[config.mk]
export PLATFORM = asap7
export DESIGN_NAME = calc_ctrl
export DESIGN_NICKNAME = d
export VERILOG_FILES = /design/src/rtl/calc_ctrl.sv
export SDC_FILE = /design/constraint.sdc
export NUM_CORES = 1
export LEC_CHECK = 0
export ABC_CLOCK_PERIOD_IN_PS = 1780
export BUFFER_PORTS_ARGS = -buffer_cell BUFx2_ASAP7_75t_R
export CORE_MARGIN = 0.75
export CORE_UTILIZATION = 65
export CORNER = TC
export DETAILED_ROUTE_END_ITERATION = 8
export GPL_ROUTABILITY_DRIVEN = 0
export HOLD_SLACK_MARGIN = 10.0
export PLACE_DENSITY_LB_ADDON = 0.25
export SYNTH_ARGS = -nofsm -noshare
export SYNTH_HDL_FRONTEND = slang
export SYNTH_SLANG_ARGS = --single-unit
export TNS_END_PERCENT = 30
[constraint.sdc]
# times in ps, capacitances in fF
create_clock -name clk -period 1780 [get_ports clk]
set_clock_uncertainty 5 [all_clocks]
set_input_delay 0 -clock clk [delete_from_list [all_inputs] [get_ports clk]]
set_output_delay 0 -clock clk [all_outputs]
set_load 1 [all_outputs]
[src/rtl/calc_ctrl.sv]
// ---------------------------------------------------------------------------
// calc_ctrl -- key-sequencing controller for the calculator datapath.
//
// Builds two decimal operands (0..9999) from keypad digit codes, tracks the
// pending operator and runs the arithmetic. Add, subtract and multiply finish
// one cycle after the triggering key. Divide uses a 14-iteration restoring
// divider that produces one quotient bit per cycle. A single 14-bit value and
// status flags are presented to the 7-segment display stage.
//
// Ports
//   clk        in   system clock, rising edge
//   rst        in   synchronous active-high reset
//   key_valid  in   one-cycle strobe, key_num valid
//   key_num    in   [3:0] 0-9 digit, 10 add, 11 sub, 12 mul, 13 div,
//                   14 equals, 15 clear
//   key_ready  out  a non-clear key will be accepted (low while computing)
//   disp_val   out  [13:0] operand being entered, or result
//   disp_sel   out  0 = operand A / result shown, 1 = operand B shown
//   op_flag    out  [3:0] pending operator code 10-13, 0 = none
//   busy       out  high while a computation is running
//   done       out  one-cycle pulse when a result is written
//   err        out  sticky error, cleared only by clear key or rst
// ---------------------------------------------------------------------------
module calc_ctrl (
  input  logic        clk,
  input  logic        rst,
  input  logic        key_valid,
  input  logic [3:0]  key_num,
  output logic        key_ready,
  output logic [13:0] disp_val,
  output logic        disp_sel,
  output logic [3:0]  op_flag,
  output logic        busy,
  output logic        done,
  output logic        err
);

  localparam logic [13:0] MAX_VAL  = 14'd9999;
  localparam logic [3:0]  KEY_ADD  = 4'd10;
  localparam logic [3:0]  KEY_SUB  = 4'd11;
  localparam logic [3:0]  KEY_MUL  = 4'd12;
  localparam logic [3:0]  KEY_DIV  = 4'd13;
  localparam logic [3:0]  KEY_EQ   = 4'd14;
  localparam logic [3:0]  KEY_CLR  = 4'd15;
  // Iteration index of the last quotient bit (14 iterations, 0..13).
  localparam logic [3:0]  DIV_LAST = 4'd13;

  typedef enum logic [2:0] {
    ENTER_A,
    OP_WAIT,
    ENTER_B,
    EXEC,
    RESULT,
    ERROR
  } state_t;

  state_t      state_reg;
  logic [13:0] a_reg;
  logic [13:0] b_reg;
  logic [3:0]  op_flag_reg;
  logic [3:0]  next_op_reg;
  logic [13:0] rem_reg;
  logic [13:0] quo_reg;
  logic [3:0]  div_cnt_reg;
  logic [13:0] disp_val_reg;
  logic        disp_sel_reg;
  logic        busy_reg;
  logic        done_reg;
  logic        err_reg;
  logic        key_ready_reg;

  assign key_ready = key_ready_reg;
  assign disp_val  = disp_val_reg;
  assign disp_sel  = disp_sel_reg;
  assign op_flag   = op_flag_reg;
  assign busy      = busy_reg;
  assign done      = done_reg;
  assign err       = err_reg;

  // Key classification
  logic is_digit;
  logic is_oper;
  logic is_equals;
  logic clear_key;
  logic key_take;

  assign is_digit  = (key_num <= 4'd9);
  assign is_oper   = (key_num >= KEY_ADD) && (key_num <= KEY_DIV);
  assign is_equals = (key_num == KEY_EQ);
  assign clear_key = key_valid && (key_num == KEY_CLR);
  assign key_take  = key_valid && key_ready_reg;

  // Digit append: operand*10 + d, kept wide enough to detect overflow.
  logic [16:0] a_append;
  logic [16:0] b_append;
  logic        a_fits;
  logic        b_fits;

  assign a_append = ({3'd0, a_reg} * 17'd10) + {13'd0, key_num};
  assign b_append = ({3'd0, b_reg} * 17'd10) + {13'd0, key_num};
  assign a_fits   = (a_append <= {3'd0, MAX_VAL});
  assign b_fits   = (b_append <= {3'd0, MAX_VAL});

  // Single-cycle arithmetic
  logic [14:0] sum;
  logic [27:0] prod;

  assign sum  = {1'b0, a_reg} + {1'b0, b_reg};
  assign prod = {14'd0, a_reg} * {14'd0, b_reg};

  // Restoring divider step: shift the next dividend bit into the partial
  // remainder and subtract the divisor when it fits. The dividend lives in
  // quo_reg and is shifted out as quotient bits are shifted in.
  logic [14:0] div_shift;
  logic        div_ge;
  logic [13:0] div_diff;
  logic [13:0] rem_next;
  logic [13:0] quo_next;

  assign div_shift = {rem_reg, quo_reg[13]};
  assign div_ge    = (div_shift >= {1'b0, b_reg});
  // When div_ge holds the true difference is below b_reg, so 14 bits suffice.
  assign div_diff  = div_shift[13:0] - b_reg;
  assign rem_next  = div_ge ? div_diff : div_shift[13:0];
  assign quo_next  = {quo_reg[12:0], div_ge};

  // Outcome of the operation pending in EXEC
  logic [13:0] exec_result;
  logic        exec_err;
  logic        exec_last;

  always_comb begin
    exec_result = 14'd0;
    exec_err    = 1'b0;
    case (op_flag_reg)
      KEY_ADD: begin
        exec_result = sum[13:0];
        exec_err    = (sum > {1'b0, MAX_VAL});
      end
      KEY_SUB: begin
        exec_result = a_reg - b_reg;
        exec_err    = (a_reg < b_reg);
      end
      KEY_MUL: begin
        exec_result = prod[13:0];
        exec_err    = (prod > {14'd0, MAX_VAL});
      end
      KEY_DIV: begin
        exec_result = quo_next;
        exec_err    = (b_reg == 14'd0);
      end
      default: begin
        exec_result = 14'd0;
        exec_err    = 1'b0;
      end
    endcase
    exec_last = (op_flag_reg != KEY_DIV) || (div_cnt_reg == DIV_LAST);
  end

  always_ff @(posedge clk) begin
    // Reset and the clear key produce identical state, so one branch covers
    // both; clear is honoured in every state, including mid-computation.
    if (rst || clear_key) begin
      state_reg     <= ENTER_A;
      a_reg         <= 14'd0;
      b_reg         <= 14'd0;
      op_flag_reg   <= 4'd0;
      next_op_reg   <= 4'd0;
      rem_reg       <= 14'd0;
      quo_reg       <= 14'd0;
      div_cnt_reg   <= 4'd0;
      disp_val_reg  <= 14'd0;
      disp_sel_reg  <= 1'b0;
      busy_reg      <= 1'b0;
      done_reg      <= 1'b0;
      err_reg       <= 1'b0;
      key_ready_reg <= 1'b1;
    end else begin
      done_reg <= 1'b0;
      case (state_reg)
        ENTER_A: begin
          if (key_take) begin
            if (is_digit) begin
              if (a_fits) begin
                a_reg        <= a_append[13:0];
                disp_val_reg <= a_append[13:0];
              end
            end else if (is_oper) begin
              op_flag_reg <= key_num;
              state_reg   <= OP_WAIT;
            end
          end
        end

        OP_WAIT: begin
          if (key_take) begin
            if (is_digit) begin
              b_reg        <= {10'd0, key_num};
              disp_val_reg <= {10'd0, key_num};
              disp_sel_reg <= 1'b1;
              state_reg    <= ENTER_B;
            end else if (is_oper) begin
              op_flag_reg <= key_num;
            end
          end
        end

        ENTER_B: begin
          if (key_take) begin
            if (is_digit) begin
              if (b_fits) begin
                b_reg        <= b_append[13:0];
                disp_val_reg <= b_append[13:0];
              end
            end else if (is_oper || is_equals) begin
              // Chained operator becomes pending after this result.
              next_op_reg   <= is_oper ? key_num : 4'd0;
              rem_reg       <= 14'd0;
              quo_reg       <= a_reg;
              div_cnt_reg   <= 4'd0;
              busy_reg      <= 1'b1;
              key_ready_reg <= 1'b0;
              state_reg     <= EXEC;
            end
          end
        end

        EXEC: begin
          if (exec_err) begin
            err_reg       <= 1'b1;
            disp_val_reg  <= 14'd0;
            disp_sel_reg  <= 1'b0;
            op_flag_reg   <= 4'd0;
            busy_reg      <= 1'b0;
            key_ready_reg <= 1'b1;
            state_reg     <= ERROR;
          end else if (exec_last) begin
            a_reg         <= exec_result;
            b_reg         <= 14'd0;
            disp_val_reg  <= exec_result;
            disp_sel_reg  <= 1'b0;
            op_flag_reg   <= next_op_reg;
            done_reg      <= 1'b1;
            busy_reg      <= 1'b0;
            key_ready_reg <= 1'b1;
            state_reg     <= (next_op_reg != 4'd0) ? OP_WAIT : RESULT;
          end else begin
            rem_reg     <= rem_next;
            quo_reg     <= quo_next;
            div_cnt_reg <= div_cnt_reg + 4'd1;
          end
        end

        RESULT: begin
          if (key_take) begin
            if (is_digit) begin
              a_reg        <= {10'd0, key_num};
              disp_val_reg <= {10'd0, key_num};
              state_reg    <= ENTER_A;
            end else if (is_oper) begin
              op_flag_reg <= key_num;
              state_reg   <= OP_WAIT;
            end
          end
        end

        ERROR: begin
          // Only clear leaves this state.
        end

        default: begin
          state_reg <= ENTER_A;
        end
      endcase
    end
  end

endmodule
After elaboration in Yosys (flattened, before gate mapping)
Index checks and enable logic that the tools add are counted.
{"block": "totals", "in_bits": 7, "word_cells": 172, "reg_bits": 90, "out_inout_bits": 23}
{"block": "op_classes", "bitwise_logic": 3, "order_cmp": 9, "eq_ne": 35, "multipliers": 3, "n_mux": 74, "addsub": 6, "reduce_logical": 28}
{"cell": "2-to-1 mux 14 bit", "count": 24}
{"cell": "case mux 14 bit (4 select lines)", "count": 2}
{"cell": "case mux 14 bit (3 select lines)", "count": 2}
{"cell": "case mux 14 bit (2 select lines)", "count": 2}
{"cell": "2-to-1 mux 4 bit", "count": 11}
{"cell": "2-to-1 mux 3 bit", "count": 13}
{"cell": "adder 17 x 4 -> 17 bit", "count": 2}
{"cell": "<= comparator 17 x 14 -> 1 bit (second input constant)", "count": 2}
{"cell": "!= test 2 bit (second input constant)", "count": 17}
{"cell": "multiplier 14 x 3 -> 16 bit (second input constant)", "count": 2}
{"cell": "== test 4 bit (second input constant)", "count": 7}
{"cell": "greater-than comparator 28 x 14 -> 1 bit (second input constant)", "count": 1}
{"cell": "multiplier 14 x 14 -> 28 bit", "count": 1}
{"cell": "subtractor 14 bit", "count": 2}
{"cell": "AND reduction 10 bit", "count": 2}
{"cell": "case mux 3 bit (6 select lines)", "count": 1}
{"cell": "case mux 4 bit (2 select lines)", "count": 2}
{"cell": "AND reduction 8 bit", "count": 2}
{"cell": "adder 14 x 14 -> 15 bit", "count": 1}
{"cell": "greater-or-equal comparator 15 x 14 -> 1 bit", "count": 1}
{"cell": "greater-than comparator 15 x 14 -> 1 bit (second input constant)", "count": 1}
{"cell": "logical NOT 14 bit", "count": 1}
{"cell": "< comparator 14 bit", "count": 1}
{"cell": "2-to-1 mux 1 bit", "count": 13}
{"cell": "24 further kinds", "count": 45}

Depth between registers and ports, before layout
Gate-level depths: netlist of run 1.
{"block": "logic_depth", "ltp_word": 7, "depth_mapped": 33, "depth_no_buf": 26}

Worst setup path after synthesis of run 1
OpenSTA, ideal clock, no wires.
{"block": "synth_timing", "path_kind": "register to register", "startpoint": "register a_reg[1]", "endpoint": "register disp_val_reg[12] (netlist: disp_val[12])", "required_ps": 1754.5, "n_path_buf": 6, "period_less_slack_ps": 1113.9, "stages_incl_launch_ff": 32, "arrival_ps": 1088.4, "setup_time_ps": 20.5, "slack_ps": 666.1, "cell_sequence": "DFFHQNx1 > BUFx2 > BUFx2 > BUFx2 > OR2x2 > FAx1 > FAx1 > INVx1 > FAx1 > OR3x1 > INVx1 > NOR2x1 > FAx1 > INVx1 > FAx1 > AND2x2 > OR4x1 > AOI21x1 > OR3x1 > AO21x1 > AND2x2 > AO221x1 > XOR2x2 > OR4x1 > OA31x2 > OR4x1 > BUFx6f > AND4x2 > BUFx6f > BUFx12f > OR3x1 > NAND2x1"}
{"block": "synth_via", "elab_chain_len": 6, "elab_cells_between_ends": 20, "cone_classes": "add/sub: 3; mul: 2; order compare: 4; eq/ne: 2; mux: 8; reduce/logical: 1"}
{"element": "from (decl)", "line": "58", "source": "logic [13:0] a_reg;"}
{"element": "from (signal assigned)", "line": "185", "source": "a_reg <= a_append[13:0];"}
{"element": "from (signal assigned)", "line": "238", "source": "a_reg <= exec_result;"}
{"element": "from (signal assigned)", "line": "257", "source": "a_reg <= {10'd0, key_num};"}
{"element": "parallel branches: the longest is 6 deep, another holds adder 17 x 4 -> 17 bit"}
{"element": "to (signal assigned)", "line": "186", "source": "disp_val_reg <= a_append[13:0];"}
{"element": "to (signal assigned)", "line": "199", "source": "disp_val_reg <= {10'd0, key_num};"}
{"element": "to (signal assigned)", "line": "213", "source": "disp_val_reg <= b_append[13:0];"}
{"element": "to (decl)", "line": "65", "source": "logic [13:0] disp_val_reg;"}
Several ways; the timed one is not identified. The select of a mux whose other input is x is not followed.
A chain may end at the register's enable or synchronous reset.

Worst setup path in the final report of run 1
{"block": "layout_timing", "startpoint": "register a_reg[5]", "endpoint": "register disp_val_reg[3] (netlist: disp_val[3])"}
{"block": "layout_via", "elab_chain_len": 5, "elab_cells_between_ends": 14, "cone_classes": "add/sub: 2; mul: 2; order compare: 4; eq/ne: 2; mux: 3; reduce/logical: 1"}
{"element": "multiplier 14 x 3 -> 16 bit, or another cell as far along", "line": "99", "source": "assign a_append = ({3'd0, a_reg} * 17'd10) + {13'd0, key_num};"}
{"element": "adder 17 x 4 -> 17 bit, or another cell as far along", "line": "99"}
{"element": "<= comparator 17 x 14 -> 1 bit / case mux 1 bit (4 select lines) (equally long branches)", "line": "101, 135"}
{"element": "!= test 2 bit (no line), or another cell as far along"}
{"element": "AND reduction 10 bit (no line) / case mux 14 bit (4 select lines) (equally long branches)"}
Several ways; a longest one is shown, not always the timed one.

==> results of run 1 <==
[cell usage after synthesis (14+ instances only)]
library cell / number
OR4x1: 34
AO22x1: 14
AO32x1: 17
NOR2x1: 289
OR2x2: 68
XNOR2x2: 169
AO221x1: 25
OA21x2: 120
AND4x1: 19
DFFHQNx1: 90
FAx1: 153
XOR2x2: 73
INVx1: 327
AOI21x1: 29
OA211x2: 57
AND3x1: 60
OAI21x1: 15
AO21x1: 96
OAI22x1: 19
OR3x1: 60
MAJx2: 61
NAND2x1: 86
AND2x2: 117
BUFx2: 130
[worst paths after layout]
kind,from,end,slack [ps],cells past startpoint
setup / recovery,a_reg[5],disp_val[3],500,27
hold / removal,key_num[3],op_flag[3],14,4
setup reg to reg,a_reg[5],disp_val[3],500,27
hold reg to reg,err,err,48,1
[per-layer routing]
| layer | wire length, um | vias up | share of wire (%) |
|---|---|---|---|
| M1 | - | 6875 | - |
| M2 | 1917 | 10700 | 33 |
| M3 | 2968 | 1561 | 51 |
| M4 | 894 | 100 | 15 |
| M5 | 67 | 0 | 1.1 |
| M6 | 0 | 0 | 0 |
| M7 | 0 | - | 0 |
[cell type report]
| type | instances | area (um^2) | share of cell area, % |
|---|---|---|---|
| flip-flops and latches | 90 | 26.24 | 10.32 |
| well taps | 144 | 4.199 | 1.651 |
| inverters | 328 | 14.36 | 5.645 |
| multi-input cells | 1676 | 201.2 | 79.07 |
| clock buffers | 10 | 1.356 | 0.5330 |
| clock inverters | 6 | 1.035 | 0.4069 |
| repair buffers | 77 | 6.051 | 2.378 |
[worst max-delay path: cells and delay by family, from the launching register on]
kind / cells / cell delay (ps)
flops: 1 / 130
xor+xnor: 2 / 85
buf+inv: 6 / 167
compound gates: 7 / 233
simple gates: 6 / 313
fa+ha+maj: 6 / 322
[per-stage QoR]
| stage | area, um^2 | worst slack [ps] | power, mW | std cells | hold slack (ps) |
|---|---|---|---|---|---|
| floorplan | 253.5 | 666.1 | 0.1094 | 2244 | 20.31 |
| global placement | 250.7 | 531.0 | 0.1134 | 2297 | 43.52 |
| detailed placement | 250.7 | 515.8 | 0.1136 | 2297 | 43.38 |
| CTS | 254.4 | 510.8 | 0.1539 | 2331 | 10.55 |
| global route | 254.4 | 454.9 | 0.1580 | 2331 | 10.38 |
| finish | 254.4 | 500.4 | 0.1548 | 2331 | 14.28 |
[kinds of logic after synthesis]
| group | after synthesis |
|---|---|
| AOI/OAI and AO/OA | 439 |
| xor gates and xnor gates | 247 |
| DFF | 90 |
| and+or+nand+nor | 776 |
| adders and majority gates | 214 |
| buffers and inverters | 478 |
[power breakdown]
group	switching [mW]	internal, mW	leakage (nW)	total (mW)
Sequential	0.00222	0.0622	19.7	0.0644
Clock	0.0253	0.0171	2.61	0.0424
Combinational	0.0271	0.0206	252	0.0480
[timing repair]
| action | CTS | global route |
|---|---|---|
| hold endpoints to repair | 28 | 0 |
| hold buffers | 18 | 0 |
| resized for setup | 0 | 0 |
==> summary.txt, run 1 <==
Compound-cell area share of the yosys netlist - 20.26%
Worst Path Required - 1845 ps
Gr ovfl total - 0
Largest family of logic cells by synthesized area - simple AND/OR/NAND/NOR gates
Lkg Pwr - 274.1 nW
Setup-failing EPs final - 0
Share of layout cells above drive strength 1 - 36.03%
CP Launch Type - flip-flop
Commonest non-fill, non-tap cell in the layout - INVx1
Seq/Total Area, Yosys - 10.35%
Worst slew margin - 27.70%
Syn Area/Cell - 0.1130 um^2
Crit Path Class - flip-flop to flip-flop
Largest net degree at the start of global routing - 84
GR Util M2 - 37.28%
RSZ-0062 raised after global routing - no
Rows - 72
ANT cells - 0
Post-synthesis xor/xnor area fraction - 15.66%
DR DRC count - 0
Max stage delay cell, worst path - DFFHQNx1
Synth warnings - 1
Total of max-cap violations - 0
M4 global-route usage - 3.822%
Adder-Cell Fraction of Synth Area - 15.48%
Hold Crit Class - input port to flip-flop
Grt M3 use - 32.72%
Mapped cell area - 253.5 um^2
Synth Register Bits - 90
Gr usage total - 15.58%
Routed Antenna Nets - 0
Layout Area Growth over Synthesis - 0.3621%
Die Width - 21.25 um
TritonCTS Sinks - 90
Clk slew on worst S/H paths - 32 ps
Vias in the first global route - 17.58k
Clock Path Buffers - 2
Most frequent CP cell - FAx1
TritonCTS clock tree - built
Post-Syn Instances - 2244
Top cell type's share of synthesized area - 12.32%
Starting Density - 66.16%
Fin util - 66.40%
Post-CTS setup buffer count - 0
Clk Latency, worst-skew pair - 72 ps
Drt total wl - 5847 um
Total core area - 383.2 um^2
DR vias/cell - 8.250
Cell Pwr Density - 608.3 mW/mm^2
Ports - 30
Arrival @ worst endpoint - 1345 ps
Worst path max stage delay - 130 ps
Routed WL per cell - 2.508 um
DR iter-0 viols - 483
CP Capture Type - flip-flop
First-pass GRT wire length - 9142 um
Achievable Freq - 0.7815 GHz
Synth async-reset ratio - 0%
Die Y - 21.25 um
DIE AREA - 451.4 um^2
Yosys cell types - 48
Setup TNS - 0 ps
Top FF cell, synth - DFFHQNx1
Period minus WS final - 1280 ps
Detailed placer's ending HPWL - 4400 um
DR vias - 19.23k
Fin crit share - 71.89%
Port Buffers - 29
Max IR drop VDD - 0.4748 mV
Main area contributors after synthesis - FAx1 12%, XNOR2x2 11%, DFFHQNx1 10%, NOR2x1 10%, INVx1 5.6%
Root buf cell - BUFx4
TritonRoute pass-1 iters - 6
Pins over their slew limit - 0
Layout Nets - 2342
Final Hold Viols - 0
# fillers - 2041
Status - finished, final reports clean
Mapped Nets - 2404
H-tree Lvls - 3
Commonest cells after routing, fill and taps aside - 327 x INVx1, 289 x NOR2x1, 169 x XNOR2x2
CTS Buf Count - 9
Worst slew pin tran - 231.4 ps
Gr busiest metal - M2
Crit-path max FO - 28
Cell taking the most area after synthesis - FAx1
Simple-gate share of the synthesized area - 27.96%
Note: power is estimated with default switching activity, not from simulation.
==> run 2: changes to the inputs <==
--- a/config.mk
+++ b/config.mk
@@ -5,10 +5,11 @@
 export SDC_FILE = /design/constraint.sdc
 export NUM_CORES = 1
 export LEC_CHECK = 0
-export ABC_CLOCK_PERIOD_IN_PS = 1780
+export ABC_AREA = 1
+export ABC_CLOCK_PERIOD_IN_PS = 1050
 export BUFFER_PORTS_ARGS = -buffer_cell BUFx2_ASAP7_75t_R
 export CORE_MARGIN = 0.75
-export CORE_UTILIZATION = 65
+export CORE_UTILIZATION = 59
 export CORNER = TC
 export DETAILED_ROUTE_END_ITERATION = 8
 export GPL_ROUTABILITY_DRIVEN = 0
==> constraint.sdc (replaced) <==
# times in ps, capacitances in fF
create_clock -name clk -period 1050 [get_ports clk]
set_clock_uncertainty 5 [all_clocks]
set_input_delay 0 -clock clk [delete_from_list [all_inputs] [get_ports clk]]
set_output_delay 0 -clock clk [all_outputs]
set_load 1 [all_outputs]
==> summary.txt, run 2 <==
Status - finished, final reports clean
TritonCTS clock tree - built
Arrival @ worst endpoint - 1053 ps (-292 ps)
Final std cell area, no fill - 259.1 um^2 (+1.8%)
DP Cell Count - 2479 (+7.9%)
Pins over their slew limit - 0 (unchanged)
Post-Syn Instances - 2334 (+4.0%)
Fin crit share - 95.59% (+24 points)
First-pass GRT wire length - 9096 um (-0.50%)
RSZ-0062 raised after global routing - no
Tot Pwr - 0.2867 mW (+85%)
Largest net degree at the start of global routing - 47 (-44%)
TritonCTS Sinks - 90 (unchanged)
Die Width - 22.11 um (+4.1%)
GR Util M2 - 32.74% (-4.5 points)
Drt total wl - 5743 um (-1.8%)
Total of max-cap violations - 0 (unchanged)
Worst slew pin tran - 235.8 ps (+4.477 ps)
Ranking of synthesized cells by instance count - 470 x INVx1, 337 x NOR2x1, 157 x OAI21x1
Die Y - 22.11 um (+4.1%)
DR DRC count - 0 (unchanged)
Setup crit start - a_reg[1]
DIE AREA - 488.8 um^2 (+8.3%)
Hold Crit Depth - 4 (unchanged)
Fin cells - 2514 (+7.9%)
Detailed placer's ending HPWL - 4794 um (+8.9%)
Worst path max stage delay - 110 ps (-20 ps)
Gr usage total - 14.65% (-0.93 points)
Commonest non-fill, non-tap cell in the layout - INVx1
Achievable Freq - 0.9963 GHz (+27%)
Total core area - 422.2 um^2 (+10%)
Synth warnings - 1 (unchanged)
R2r startpoint - a_reg[1]
# fillers - 2315 (+13%)
DR iter-0 viols - 385 (-20%)
Top cell type's share of synthesized area - 12.46% (+0.14 points)
CP Launch Type - flip-flop
Worst Path Required - 1099 ps (-746 ps)
Ports - 30 (unchanged)
Mapped cell area - 250.6 um^2 (-1.2%)
DR vias - 18.72k (-2.7%)
Clk Latency, worst-skew pair - 71 ps (about the same)
M4 global-route usage - 2.617% (-1.2 points)
Crit Path Class - flip-flop to flip-flop
Rows - 76 (+5.6%)
Most frequent cell after synthesis - INVx1
Seq/Total Area, Yosys - 10.47% (+0.12 points)
Synth Register Bits - 90 (unchanged)
Cell Pwr Density - 1106 mW/mm^2 (+82%)
Final Hold Viols - 0 (unchanged)
Setup-failing EPs final - 0 (unchanged)
Vias in the first global route - 17.61k (+0.16%)
TritonRoute pass-1 iters - 4 (-2)
Synth async-reset ratio - 0% (unchanged)
Hold Crit Class - input port to flip-flop
Max stage delay cell, worst path - DFFHQNx1
H-tree Lvls - 3 (unchanged)
Mapped Nets - 2494 (+3.7%)
Main area contributors after synthesis - FAx1 12%, NOR2x1 12%, DFFHQNx1 10%, XOR2x2 9.4%, INVx1 8.2%
Fin util - 61.37% (-5.0 points)
Root buf cell - BUFx4
Cell taking the most area after synthesis - FAx1
Worst slew margin - 26.30% (-1.4 points)
CTS Buf Count - 9 (unchanged)
Yosys cell types - 37 (-23%)
Port Buffers - 29 (unchanged)
Period minus WS final - 1004 ps (-275.9 ps)
Crit-path max FO - 14 (-50%)
Syn Area/Cell - 0.1074 um^2 (-5.0%)
Lkg Pwr - 267.4 nW (-2.5%)
DR vias/cell - 7.447 (-9.7%)
Routed Antenna Nets - 0 (unchanged)
Starting Density - 59.35% (-6.8 points)
Max IR drop VDD - 0.7200 mV (+52%)
CP Capture Type - flip-flop
Top FF cell, synth - DFFHQNx1
Commonest cells after routing, fill and taps aside - 464 x INVx1, 337 x NOR2x1, 157 x OAI21x1
Placed Area - 255.0 um^2 (+1.7%)
R2R depth - 31 (+15%)
Gr busiest metal - M2
Clock Path Buffers - 2 (unchanged)
Routed WL per cell - 2.284 um (-8.9%)
Grt M3 use - 32.57% (-0.15 points)
ANT cells - 0 (unchanged)
Gr ovfl total - 0 (unchanged)
Clk slew on worst S/H paths - 31 ps (-2 ps)
Hold_sp - rst
Layout Nets - 2517 (+7.5%)
Share of layout cells above drive strength 1 - 22.48% (-14 points)
Layout Area Growth over Synthesis - 3.404%
[run 2: changes by cell type after synthesis, sizes merged, moves of 65 or more]
cell | previous run | this run
INV | 328 | 475
OAI21 | 15 | 157
XNOR2 | 172 | 50
AOI21 | 29 | 136
OA21 | 120 | 32
XOR2 | 75 | 147
NAND2 | 86 | 151
[run 2: cells by family after synthesis]
| kind of cell | synth area share [%] |
|---|---|
| simple gates | 29.38 |
| compound gates | 22.95 |
| buf+inv | 11.86 |
| xor+xnor | 12.61 |
| flops | 10.47 |
| fa+ha+maj | 12.73 |
[run 2: what timing repair did]
action	4_1_cts	5_1_grt
resized for setup	0	10
pin swaps	1	6
endpoints found under the hold margin	36	0
setup buffers	1	2
endpoints found under the setup margin	16	85
hold buffers	16	0
[run 2: routing by layer]
metal  wire length [um]  share of wire, %
M7                    0                 0
M6                    0                 0
M5                  144               2.5
M4                  638                11
M3                 3075                54
M2                 1884                33
[run 2: area by class of cell]
cell class / instances / area [um^2] / area share (%)
sequential: 90 / 26.32 / 10.16
timing repair buffer: 121 / 10.28 / 3.967
clock buffer: 12 / 1.866 / 0.7203
tap: 152 / 4.432 / 1.711
clock inverter: 4 / 0.6415 / 0.2476
inverter: 475 / 20.94 / 8.081
multi-input combinational: 1660 / 194.6 / 75.12
[run 2: worst paths after layout]
| check | end | slack [ps] |
|---|---|---|
| worst max register to register | disp_val[13] | 46 |
| worst min register to register | key_ready | 52 |
| worst max-delay path | disp_val[13] | 46 |
| worst min-delay path | disp_val[13] | 20 |
[run 2: report_power, final]
group / internal (mW) / switching, mW / leakage [nW]
Sequential: 0.105 / 0.00487 / 20.0
Combinational: 0.0386 / 0.0580 / 244
Clock: 0.0379 / 0.0417 / 3.13
Total: 0.182 / 0.105 / 267
[run 2: critical path: cells and delay by family, from the launching register on]
family	cells	cell delay (ps)
xor+xnor	2	92
compound gates	9	200
simple gates	8	156
fa+ha+maj	5	247
buf+inv	7	164
flops	1	110
[run 2: metrics by stage]
step           setup TNS [ps]  hold WS (ps)  worst slack [ps]
5_1_grt                     0         18.07            0.6610
4_1_cts                     0         15.95             8.591
6_report                    0         19.59             46.25
3_5_place_dp           -8.090         41.01            -1.964
3_3_place_gp                0         41.40             13.18
2_1_floorplan               0         14.26             53.75
